$ cat src/rtl/program_counter_pkg.sv
// Shared types for the fetch PC / branch unit: branch conditions, next-PC
// select encoding and the flag-based condition evaluator.
package program_counter_pkg;

   typedef enum logic [2:0] {
      ZERO, NOT_ZERO, POSITIVE, NEGATIVE,
      CARRY_SET, CARRY_CLEARED, OVERFLOW_SET, OVERFLOW_CLEARED
   } branch_condition_e;

   typedef enum logic [2:0] {HOLD, RET, CALL, BRANCH, SEQ} pc_sel_e;

   function automatic logic cond_eval(input branch_condition_e cond,
                                      input logic z, input logic n,
                                      input logic c, input logic v);
      logic r;
      r = 1'b0;
      case (cond)
         ZERO:             r = z;
         NOT_ZERO:         r = !z;
         POSITIVE:         r = !z && !n;
         NEGATIVE:         r = n;
         CARRY_SET:        r = c;
         CARRY_CLEARED:    r = !c;
         OVERFLOW_SET:     r = v;
         OVERFLOW_CLEARED: r = !v;
         default:          r = 1'b0;
      endcase
      return r;
   endfunction

endpackage

$ cat src/rtl/return_address_stack.sv
// Circular return-address stack; a push when full overwrites the oldest entry.
// Only instantiated when PC_RAS_EN is defined.
module return_address_stack #(
   parameter int PC_WIDTH  = 16,
   parameter int RAS_DEPTH = 4
) (
   input  logic                             clk,
   input  logic                             rst,
   input  logic                             push,
   input  logic                             pop,
   input  logic [PC_WIDTH-1:0]              push_data,
   output logic [PC_WIDTH-1:0]              pop_data,
   output logic                             full,
   output logic                             empty,
   output logic [$clog2(RAS_DEPTH+1)-1:0]   count
);

   localparam int PW = $clog2(RAS_DEPTH);
   localparam int CW = $clog2(RAS_DEPTH + 1);

   logic [PW-1:0]       top_q, top_d;
   logic [CW-1:0]       count_q, count_d;
   logic [PC_WIDTH-1:0] mem_q [RAS_DEPTH];

   assign full     = (count_q == CW'(RAS_DEPTH));
   assign empty    = (count_q == '0);
   assign count    = count_q;
   assign pop_data = mem_q[top_q];

   always_comb begin
      top_d   = top_q;
      count_d = count_q;
      if (push) begin
         // Pointer always advances; when full the slot reached is the oldest.
         top_d = top_q + 1'b1;
         if (!full) count_d = count_q + 1'b1;
      end else if (pop && !empty) begin
         top_d   = top_q - 1'b1;
         count_d = count_q - 1'b1;
      end
   end

   always_ff @(posedge clk or posedge rst) begin
      if (rst) begin
         top_q   <= '0;
         count_q <= '0;
      end else begin
         top_q   <= top_d;
         count_q <= count_d;
      end
   end

   always_ff @(posedge clk) begin
      if (push) mem_q[top_d] <= push_data;
   end

endmodule

$ cat src/rtl/pc_branch_unit.sv
// Fetch program counter with conditional/relative branches and call/return.
// Define PC_RAS_EN to build the return-address stack; otherwise ret underflows.
module pc_branch_unit
   import program_counter_pkg::*;
#(
   parameter int                     PC_WIDTH     = 16,
   parameter int                     RAS_DEPTH    = 4,
   parameter logic [PC_WIDTH-1:0]    RESET_VECTOR = '0
) (
   input  logic                clk,
   input  logic                reset,
   input  logic                stall,
   input  logic                branch_valid,
   input  branch_condition_e   branch_cond,
   input  logic                branch_relative,
   input  logic [PC_WIDTH-1:0] branch_target,
   input  logic                call,
   input  logic                ret,
   input  logic                flag_zero,
   input  logic                flag_negative,
   input  logic                flag_carry,
   input  logic                flag_overflow,
   output logic [PC_WIDTH-1:0] pc,
   output logic                redirect,
   output logic                ras_overflow,
   output logic                ras_underflow,
   output logic                illegal_req
);

   if (PC_WIDTH < 4 || RAS_DEPTH < 2 || (RAS_DEPTH & (RAS_DEPTH - 1)) != 0) begin : g_bad_param
      $error("pc_branch_unit: illegal PC_WIDTH/RAS_DEPTH");
   end

   logic [PC_WIDTH-1:0] pc_q, pc_d, pc_plus1, target;
   logic                redirect_q, redirect_d;
   logic                ovf_q, ovf_d, unf_q, unf_d, illegal_q, illegal_d;
   logic                multi_req;
   pc_sel_e             sel;
   logic                ras_full, ras_empty, ras_pop_ok;
   logic [PC_WIDTH-1:0] ras_top;

   assign pc_plus1  = pc_q + 1'b1;
   assign target    = branch_relative ? pc_q + branch_target : branch_target;
   assign multi_req = (ret && call) || (ret && branch_valid) || (call && branch_valid);

   always_comb begin
      if (stall)                                                          sel = HOLD;
      else if (ret)                                                       sel = RET;
      else if (call)                                                      sel = CALL;
      else if (branch_valid &&
               cond_eval(branch_cond, flag_zero, flag_negative, flag_carry, flag_overflow))
                                                                          sel = BRANCH;
      else                                                                sel = SEQ;
   end

`ifdef PC_RAS_EN
   logic [$clog2(RAS_DEPTH+1)-1:0] ras_count;

   assign ras_pop_ok = (ras_count != '0);

   return_address_stack #(.PC_WIDTH(PC_WIDTH), .RAS_DEPTH(RAS_DEPTH)) u_ras (
      .clk       (clk),
      .rst       (reset),
      .push      (sel == CALL),
      .pop       ((sel == RET) && ras_pop_ok),
      .push_data (pc_plus1),
      .pop_data  (ras_top),
      .full      (ras_full),
      .empty     (ras_empty),
      .count     (ras_count)
   );
`else
   assign ras_pop_ok = 1'b0;
   assign ras_full   = 1'b0;
   assign ras_empty  = 1'b1;
   assign ras_top    = '0;
`endif

   always_comb begin
      pc_d       = pc_q;
      redirect_d = redirect_q;
      ovf_d      = ovf_q;
      unf_d      = unf_q;
      illegal_d  = !stall && multi_req;
      case (sel)
         RET: begin
            if (ras_empty || !ras_pop_ok) begin
               pc_d       = pc_plus1;
               redirect_d = 1'b0;
               unf_d      = 1'b1;
            end else begin
               pc_d       = ras_top;
               redirect_d = 1'b1;
            end
         end
         CALL: begin
            pc_d       = target;
            redirect_d = 1'b1;
            ovf_d      = ovf_q || ras_full;
         end
         BRANCH: begin
            pc_d       = target;
            redirect_d = 1'b1;
         end
         SEQ: begin
            pc_d       = pc_plus1;
            redirect_d = 1'b0;
         end
         default: ;
      endcase
   end

   always_ff @(posedge clk or posedge reset) begin
      if (reset) begin
         pc_q       <= RESET_VECTOR;
         redirect_q <= 1'b0;
         ovf_q      <= 1'b0;
         unf_q      <= 1'b0;
         illegal_q  <= 1'b0;
      end else begin
         pc_q       <= pc_d;
         redirect_q <= redirect_d;
         ovf_q      <= ovf_d;
         unf_q      <= unf_d;
         illegal_q  <= illegal_d;
      end
   end

   assign pc            = pc_q;
   assign redirect      = redirect_q;
   assign ras_overflow  = ovf_q;
   assign ras_underflow = unf_q;
   assign illegal_req   = illegal_q;

endmodule

$ cat config.mk
export PLATFORM = asap7
export DESIGN_NAME = pc_branch_unit
export DESIGN_NICKNAME = d
export VERILOG_FILES = /design/src/rtl/program_counter_pkg.sv /design/src/rtl/return_address_stack.sv /design/src/rtl/pc_branch_unit.sv
export SDC_FILE = /design/constraint.sdc
export NUM_CORES = 1
export LEC_CHECK = 0
export ABC_AREA = 1
export BUFFER_PORTS_ARGS = -buffer_cell BUFx2_ASAP7_75t_R
export CAP_MARGIN = 10
export CORE_MARGIN = 1.5
export CORE_UTILIZATION = 50
export CORNER = TC
export CTS_BUF_LIST = BUFx4_ASAP7_75t_R
export DETAILED_ROUTE_END_ITERATION = 7
export HOLD_SLACK_MARGIN = 6.0
export PLACE_DENSITY = 0.72
export SLEW_MARGIN = 20
export SYNTH_ARGS = -nofsm -noshare
export SYNTH_HDL_FRONTEND = slang
export SYNTH_SLANG_ARGS = --single-unit
export TNS_END_PERCENT = 10
$ cat constraint.sdc
# times in ps, capacitances in fF
create_clock -name clk -period 400 [get_ports clk]
set_input_delay 40 -clock clk [delete_from_list [all_inputs] [get_ports clk]]
set_output_delay 40 -clock clk [all_outputs]
set_load 2 [all_outputs]
==> results.yml, run 1 <==
outcome:
  status: "completed"
routing:
  wirelength_um: 834
  topRoutingLayerUsed: "M5"
  vias: 3101
  vias_per_cell: 6.407
  wl_m2_um: 341
  wl_per_cell_um: 1.723
  wl_m3_um: 415
  drt_iter0_markers: 10
  drc: 0
  wl_m4_um: 54
  first_pass_iters: 3
  drtAntennaViolNets: 0
sta:
  fmax_mhz: 3045
  drv_slew: 0
  rsz0062_at_grt: "false"
  setup_viol: 0
  tns_ps: 0
  min_period_ps: 328.4
  post-route-period-util_pct: 82.10
  hold_ws_ps: 9.593
  finalClockSkew_ps: 2.458
  maxSlewHeadroom_pct: 43.61
  finalHoldViolations: 0
  tightest_slew_ps: 180.4
setup_path:
  cp_max_fo: 5
  worstReg2RegEnd: "pc[14]"
  cp-end-kind: "flop"
  r2r_start: "pc[0]"
  arrival_ps: 365
  crit_type: "flop to flop"
  cp.required_ps: 436
  rr_worst_depth: 11
  reg2reg_slack_ps: 72
  start_kind: "flop"
yosys:
  syn_inst: 359
  synth_compound_area_share_pct: 30.99
  synth_area_leader_cell: "DFFASRHQNx1"
  yosysUniqueCellTypes: 33
  synth_top_cell_area_share_pct: 17.84
  synth_comb_area_leader: "compound AO/OA/AOI/OAI gates"
  synth.area.top_cells: "DFFASRHQNx1, NOR2x1, XOR2x2, AOI21x1, OAI21x1"
  synth-seq-cells: 19
  ys_warn_count: 1
  synth.yosys.seq_area_share_pct: 17.84
  synthAdderAreaFrac_pct: 0.5056
  syn_avg_cell_area_um2: 0.1125
  synth-simple-area-share_pct: 29.04
  synth_area_um2: 40.37
  synth-xor-area-share_pct: 12.42
cts:
  postCtsSetupBuffers: 0
  h-tree-depth: 1
  root_buffer: "BUFx4"
  clockBufferDepth: 2
  cts.hold.buffers_added: 0
  cts_tree: "built"
  cts.sink_count: 19
  cts_resized: 0
  numCtsBuffers: 3
  clkLatencyLatePin_ps: 53
  clk_pin_slew_ps: 25
layout:
  drive_above_1_share_pct: 30.95
  area_delta_synth_final_pct: 14.12
  nNetsFinal: 452
  antennaDiodeCount: 0
  final_core_util_pct: 59.49
  nFillCells: 468
min_path:
  hp-start: "ret"
  hp-class: "primary input to flop"
  worst_hold_path.endpoint: "ras_underflow"
  whs_path_depth: 2
global_route:
  overflow: 0
  grt_pass1_vias: 2982
  grt_util_all_layers_pct: 7.075
  grt_pass1_wl_mm: 1.392
  grt_max_degree: 21
placement:
  dpl.hpwl_um: 680.3
  globalplace.congestion: 0.5289
  place.port_buffers: 48
die:
  dieArea_um2: 143.6
  rows: 32
  chipHeight_um: 11.99
  core_area_um2: 77.45
  die_w_um: 11.99
  start_util_pct: 52.13
  pin_count: 50
power_and_ir_drop:
  peakVddDrop_v: 0.002659
  p_leak_nw: 31.01
  p_per_area_nw_per_um2: 9959
run:
  max-cap-violations: 0
-- registers in the layout, indices dropped and copies added (netlist names) --
signal	count
illegal_req	1
redirect	1
ras_underflow	1
pc	16
-- worst max path at each step --
stage / endpoint / startpoint / slack, ps / cells past startpoint
final: pc[14] / pc[0] / 72 / 11
after global routing: pc[10] / pc[0] / 59 / 11
after CTS: pc[14] / pc[0] / 74 / 11
after detailed placement: pc[14] / pc[0] / 73 / 11
after global placement: pc[10] / pc[0] / 82 / 11
after floorplan: pc[10] / pc[0] / 86 / 11
-- cells by family after synthesis --
logic type,Yosys count
AOI/OAI and AO/OA,112
DFF,19
adders and majority gates,1
buffers and inverters,67
and+or+nand+nor,127
xor gates and xnor gates,31
other,2
-- metal layers --
layer | global-route usage, % | vias up
M6 | 0 | 0
M2 | 16.64 | 1699
M3 | 14.49 | 138
M5 | 1.556 | 0
M1 | - | 1236
M4 | 1.378 | 28
M7 | 0 | -
-- where the power goes --
| part | leakage [nW] | switching (W) | internal [W] |
|---|---|---|---|
| clock | 0.409 | 0.0000201 | 0.0000143 |
| combinational | 27.1 | 0.000185 | 0.000140 |
| sequential | 3.46 | 0.0000263 | 0.0000728 |
| total | 31.0 | 0.000232 | 0.000227 |
-- stage by stage --
step	area, um^2	power, W	setup slack (ps)	std cells
after floorplan	41.16	0.0003805	85.77	377
after global placement	45.71	0.0004238	82.02	480
after detailed placement	45.71	0.0004260	72.95	480
after CTS	46.07	0.0004605	73.68	484
after global routing	46.07	0.0004792	59.08	484
final	46.07	0.0004589	71.61	484
-- layout make-up --
cell class | count | area, um^2 | share of cell area, %
repair buffers | 50 | 3.674 | 7.975
tie cells | 20 | 0.8748 | 1.899
clock buffers | 3 | 0.3062 | 0.6646
flip-flops and latches | 19 | 7.203 | 15.63
well taps | 64 | 1.866 | 4.051
multi-input cells | 271 | 29.45 | 63.92
inverters | 56 | 2.639 | 5.728
clock inverters | 1 | 0.05832 | 0.1266
-- worst max-delay path, cell delays in order (launching register included) --
cell	delay [ps]
DFFASRHQNx1	75
INVx1	20
NAND2x1	19
INVx1	14
FAx1	28
INVx1	21
AOI21x1	33
OAI21x1	27
AOI21x1	22
XOR2x1	25
OAI21x1	12
AOI21x1	13
-- cell usage in the layout, fill, tap and decap left out, drive strengths merged --
master     instances
BUF               53
OAI21             33
NAND2             43
AO21              22
AOI22              4
OA211              2
INV               57
OAI22              3
TIEHI             19
XOR2              26
OA21              13
AO22               1
NOR2              52
XNOR2              5
NAND3              2
OR3                4
AND2              20
AOI21             33
NOR3               4
AOI211             1
AND3               2
TIELO              1
FA                 1
DFFASRHQN         19
-- synthesized netlist by cell type --
cell	n
AND2x2	20
AND3x1	2
AO21x1	22
AO22x1	1
AOI211x1	1
AOI21x1	33
AOI22x1	4
BUFx2	6
BUFx3	3
BUFx6f	2
DFFASRHQNx1	19
FAx1	1
INVx1	46
INVx2	8
INVx3	1
INVx4	1
NAND2x1	41
NAND2x2	2
NAND3x1	2
NOR2x1	51
NOR2x2	1
NOR3x1	4
OA211x2	2
OA21x2	13
OAI21x1	33
OAI22x1	3
OR3x1	4
TIEHIx1	1
TIELOx1	1
XNOR2x1	1
XNOR2x2	4
XOR2x1	2
XOR2x2	24
No activity file was read; power rests on OpenSTA's default activity.
==> run 2: changes to the inputs <==
- ABC_AREA: 1 -> 0
- PLACE_DENSITY: 0.72 -> 0.76
- clock period: 400 -> 298 ps (I/O delays scaled with it)
==> results.yml, run 2 <==
yosys:
  ys_warn_count: 1
  synthTopCellsByCount: "AO21x1, INVx1, XNOR2x2"
  synth_area_um2: 35.90
  yosysUniqueCellTypes: 34
  synth.area.top_cells: "DFFASRHQNx1, XNOR2x2, AO21x1, AND2x2, INVx1"
  syn_inst: 296
  syn_avg_cell_area_um2: 0.1213
  synth.yosys.seq_area_share_pct: 20.06
  synthArstFlopShare_pct: 100.0
  yosysMostFrequentCell: "AO21x1"
  synth_ff_type: "DFFASRHQNx1"
  synth_top_cell_area_share_pct: 20.06
  synth-seq-cells: 19
  synth_area_leader_cell: "DFFASRHQNx1"
setup_path:
  start_kind: "flop"
  worstPathCellList: "INVx2, AND2x4, FAx1, INVx1, MAJx2, AO221x1, OA211x2, AO21x2, AO21x1, XNOR2x2, AND3x1, OA31x2"
  cp_max_fo: 4
  arrival_ps: 441
  cp-end-kind: "flop"
  slowest_delay_ps: 68
  crit_type: "flop to flop"
  crit_slowest_cell: "DFFASRHQNx1"
  worst-path-buf-inv: 2
  cpLargestDelayFamily: "compound AO/OA/AOI/OAI gates"
  cp.required_ps: 335
sta:
  post-route-period-util_pct: 135.6
  fin_ws_ps: -106.2
  finalClockSkew_ps: 2.910
  fmax_mhz: 2474
  drv_slew: 0
  setup_viol: 13
  finalHoldViolations: 0
  min_period_ps: 404.2
  rsz0062_at_grt: "true"
  tightest_slew_ps: 174.2
  hold_ws_ps: 13.94
  maxSlewHeadroom_pct: 45.55
placement:
  dpl.hpwl_um: 690.3
  place.port_buffers: 48
  placed_area_um2: 47.08
  placedCellCount: 477
  globalplace.congestion: 0.5404
layout:
  fin_area_um2: 48.00
  layout_commonest_cell: "BUFx3"
  antennaDiodeCount: 0
  multi_input_area_um2: 26.29
  nFillCells: 394
  seq_area_um2: 7.203
  nNetsFinal: 457
  largest_reg_flops: 16
  final_cell_mix: "BUFx3, BUFx2, AO21x1"
  final_core_util_pct: 70.34
  drive_above_1_share_pct: 57.18
  area_delta_synth_final_pct: 33.71
  final_cells: 485
power_and_ir_drop:
  power_w: 0.0008706
  p_leak_nw: 37.88
  p_per_area_nw_per_um2: 18140
  peakVddDrop_v: 0.004333
run:
  max-cap-violations: 0
cts:
  cts_tree: "built"
  clockBufferDepth: 2
  clk_pin_slew_ps: 23
  cts.sink_count: 19
  clkLatencyLatePin_ps: 52
  h-tree-depth: 1
  root_buffer: "BUFx4"
  numCtsBuffers: 3
routing:
  vias: 3209
  first_pass_iters: 4
  drtAntennaViolNets: 0
  wl_per_cell_um: 1.722
  drc: 0
  drt_iter0_markers: 93
  vias_per_cell: 6.616
  wirelength_um: 835
min_path:
  hp-class: "primary input to flop"
die:
  chipHeight_um: 11.47
  rows: 30
  die_w_um: 11.47
  start_util_pct: 52.61
  dieArea_um2: 131.6
  pin_count: 50
  core_area_um2: 68.23
global_route:
  grt_pass1_vias: 2994
  overflow: 0
  grt_pass1_wl_mm: 1.368
  grt_max_degree: 20
  grt_util_all_layers_pct: 7.553
outcome:
  status: "finished with violations"
  violations: "negative setup slack"
[run 2: cell count changes after synthesis, moves of 11 or more]
cell / change
NOR2x1: -46
OAI21x1: -30
AOI21x1: -28
NAND2x1: -28
XNOR2x2: +26
XOR2x2: -20
AO21x1: +15
OR2x2: +13
OA211x2: +11
[run 2: cells by family after synthesis]
family / after synthesis / synth area share (%)
buffers and inverters: 49 / 7.027
adders and majority gates: 8 / 3.128
DFF: 19 / 20.06
and+or+nand+nor: 87 / 22.18
other: 2 / 0.2437
AOI/OAI and AO/OA: 97 / 32.17
xor gates and xnor gates: 34 / 15.19
[run 2: final cells by class]
class	count	area share, %
Clock buffer	3	0.6379
Clock inverter	1	0.1215
Inverter	36	3.372
Multi-Input combinational cell	226	54.77
Sequential cell	19	15.01
Tap cell	60	3.645
Tie cell	20	1.823
Timing Repair Buffer	120	20.63
[run 2: worst paths after layout]
path                                   startpoint       endpoint  slack (ps)  depth (start not counted)
worst min-delay path            branch_target[15]         pc[15]          14                          3
worst max register to register              pc[0]         pc[12]        -106                         12
min in group asynchronous                   reset       redirect          17                          2
worst min register to register      ras_underflow  ras_underflow          68                          2
max in group asynchronous                   reset          pc[7]         252                          2
worst max-delay path                        pc[0]         pc[12]        -106                         12
[run 2: timing repair]
action                                  4_1_cts  5_1_grt
hold endpoints to repair                      1        0
pin swaps                                    14        7
resized for setup                             3        4
hold buffers                                  1        0
endpoints found under the setup margin       13       13
setup buffers                                 1        2
[run 2: power by group]
| group | internal (W) | switching, W |
|---|---|---|
| clock network | 0.0000192 | 0.0000257 |
| registers | 0.000110 | 0.0000237 |
| logic | 0.000400 | 0.000292 |
| total | 0.000530 | 0.000341 |
[run 2: layer usage]
metal  wire length [um]  GRT usage (%)
M3                  420          15.51
M4                   68          1.225
M7                    0              0
M5                   36          2.682
M2                  309          17.03
M6                    0              0
[run 2: tightest hold or removal path, cell delays in order]
cell and delay, ps:
BUFx2 16, NOR3x1 13, OA31x2 24
[run 2: metrics by stage]
stage                     worst slack, ps  setup TNS, ps
final                              -106.2         -957.7
after CTS                          -108.2         -926.7
after global placement             -102.4         -895.2
after detailed placement           -108.8         -968.5
after floorplan                    -114.1         -890.9
after global routing               -120.0          -1110
==> run 3: changes to the inputs <==
- CELL_PAD_IN_SITES_DETAIL_PLACEMENT: default -> 0
- CELL_PAD_IN_SITES_GLOBAL_PLACEMENT: default -> 1
- CORE_UTILIZATION: 50 -> 41
- PLACE_DENSITY: 0.76 -> 0.79
==> results.yml, run 3 (synthesis gave the netlist of run 2 again) <==
power_and_ir_drop:
  clkPwrFrac_pct: 5.6
  peakVddDrop_v: 0.004924
  seqPwrFrac_pct: 15.3
  p_leak_nw: 38.15
  power_frac_comb_pct: 79.1
  p_int_w: 0.0005324
  p_sw_w: 0.0003345
  netSwitchingFraction_pct: 38.59
  p_per_area_nw_per_um2: 17860
setup_path:
  reg2reg_slack_ps: -106
  start_kind: "flop"
  arrival_ps: 442
  cp_max_fo: 4
  crit_type: "flop to flop"
  cp.required_ps: 336
  cp-end-kind: "flop"
cts:
  numCtsBuffers: 3
  clkLatencyLatePin_ps: 52
  cts_tree: "built"
  root_buffer: "BUFx4"
  clockBufferDepth: 2
  cts.sink_count: 19
  clk_pin_slew_ps: 22
  h-tree-depth: 1
die:
  rows: 34
  die_w_um: 12.36
  core_area_um2: 85.76
  dieArea_um2: 152.7
  start_util_pct: 41.86
  chipHeight_um: 12.36
  pin_count: 50
routing:
  wl_m3_um: 414
  vias: 3189
  wl_m4_um: 71
  first_pass_iters: 2
  drc: 0
  vias_per_cell: 6.404
  wirelength_um: 836
  drt_iter0_markers: 90
  wl_per_cell_um: 1.679
  drtAntennaViolNets: 0
  wl_m2_um: 311
sta:
  maxSlewHeadroom_pct: 48.95
  tightest_slew_ps: 163.4
  finalHoldViolations: 0
  post-route-period-util_pct: 135.6
  finalClockSkew_ps: 1.984
  setup_viol: 13
  min_period_ps: 404.2
  tns_ps: -975.7
  drv_slew: 0
  rsz0062_at_grt: "true"
  hold_ws_ps: 13.87
  fin_ws_ps: -106.2
  fmax_mhz: 2474
global_route:
  grt_pass1_vias: 3055
  overflow: 0
  grt_pass1_wl_mm: 1.366
  grt_util_all_layers_pct: 6.654
  grt_max_degree: 20
layout:
  fin_area_um2: 48.55
  largest_reg_flops: 16
  multi_input_area_um2: 26.17
  drive_above_1_share_pct: 57.21
  final_cell_mix: "BUFx3, BUFx2, AO21x1"
  final_cells: 498
  antennaDiodeCount: 0
  final_core_util_pct: 56.61
  seq_area_um2: 7.203
  area_delta_synth_final_pct: 35.26
  nFillCells: 498
  nNetsFinal: 462
  layout_commonest_cell: "BUFx3"
outcome:
  status: "finished with violations"
  violations: "negative setup slack"
placement:
  placed_area_um2: 47.66
  dpl.hpwl_um: 711.2
  globalplace.congestion: 0.5213
  placedCellCount: 489
  place.port_buffers: 48
min_path:
  hp-class: "primary input to flop"
run:
  max-cap-violations: 0
run 3: critical path, stage by stage (launching register included):
cell and delay (ps):
DFFASRHQNx1 69, INVx2 14, AND2x4 21, FAx1 27, INVx1 16, MAJx2 32
AO221x1 28, OA211x2 40, AO21x2 33, AO21x1 24, XNOR2x2 31, AND3x1 26
OA31x2 27
run 3: routing by layer:
metal	vias to the layer above	GRT usage (%)	share of wire, %
M1	1285	-	-
M2	1697	14.45	37
M3	174	14.35	50
M4	33	1.343	8.5
M5	0	1.924	4.7
M6	0	0	0
M7	-	0	0
run 3: power by group through the flow:
| stage | logic [W] | clock network [W] | registers (W) |
|---|---|---|---|
| 6_report | 0.000685 | 0.0000486 | 0.000133 |
| 3_5_place_dp | 0.000678 | 0 | 0.000135 |
| 3_3_place_gp | 0.000673 | 0 | 0.000134 |
| 5_1_grt | 0.000716 | 0.0000509 | 0.000135 |
| 4_1_cts | 0.000684 | 0.0000487 | 0.000133 |
| 2_1_floorplan | 0.000465 | 0 | 0.000144 |
run 3: area by class of cell:
cell class                      count  share of cell area, %
Tap cell                           68                  4.084
Multi-Input combinational cell    226                  53.90
Inverter                           36                  3.303
Tie cell                           20                  1.802
Sequential cell                    19                  14.83
Timing Repair Buffer              125                  21.23
Clock buffer                        4                 0.8408
run 3: stage by stage:
| stage | worst slack (ps) | total power (W) |
|---|---|---|
| floorplan | -114.1 | 0.0006087 |
| global placement | -112.9 | 0.0008072 |
| detailed placement | -118.3 | 0.0008130 |
| CTS | -109.0 | 0.0008661 |
| global route | -116.6 | 0.0009022 |
| finish | -106.2 | 0.0008670 |
run 3: worst paths after layout:
check | startpoint | end | depth (start not counted)
worst max-delay path | pc[0] | pc[12] | 12
worst min-delay path | branch_target[15] | pc[15] | 3
worst max register to register | pc[0] | pc[12] | 12
worst min register to register | ras_underflow | ras_underflow | 2
max in group asynchronous | reset | pc[8] | 2
min in group asynchronous | reset | ras_underflow | 2
run 3: what timing repair did:
action / in CTS / in global routing
hold buffers: 1 / 0
gates resized for setup: 1 / 2
setup buffers: 2 / 2
hold endpoints to repair: 1 / 0
endpoints found under the setup margin: 13 / 13
pin swaps: 15 / 7
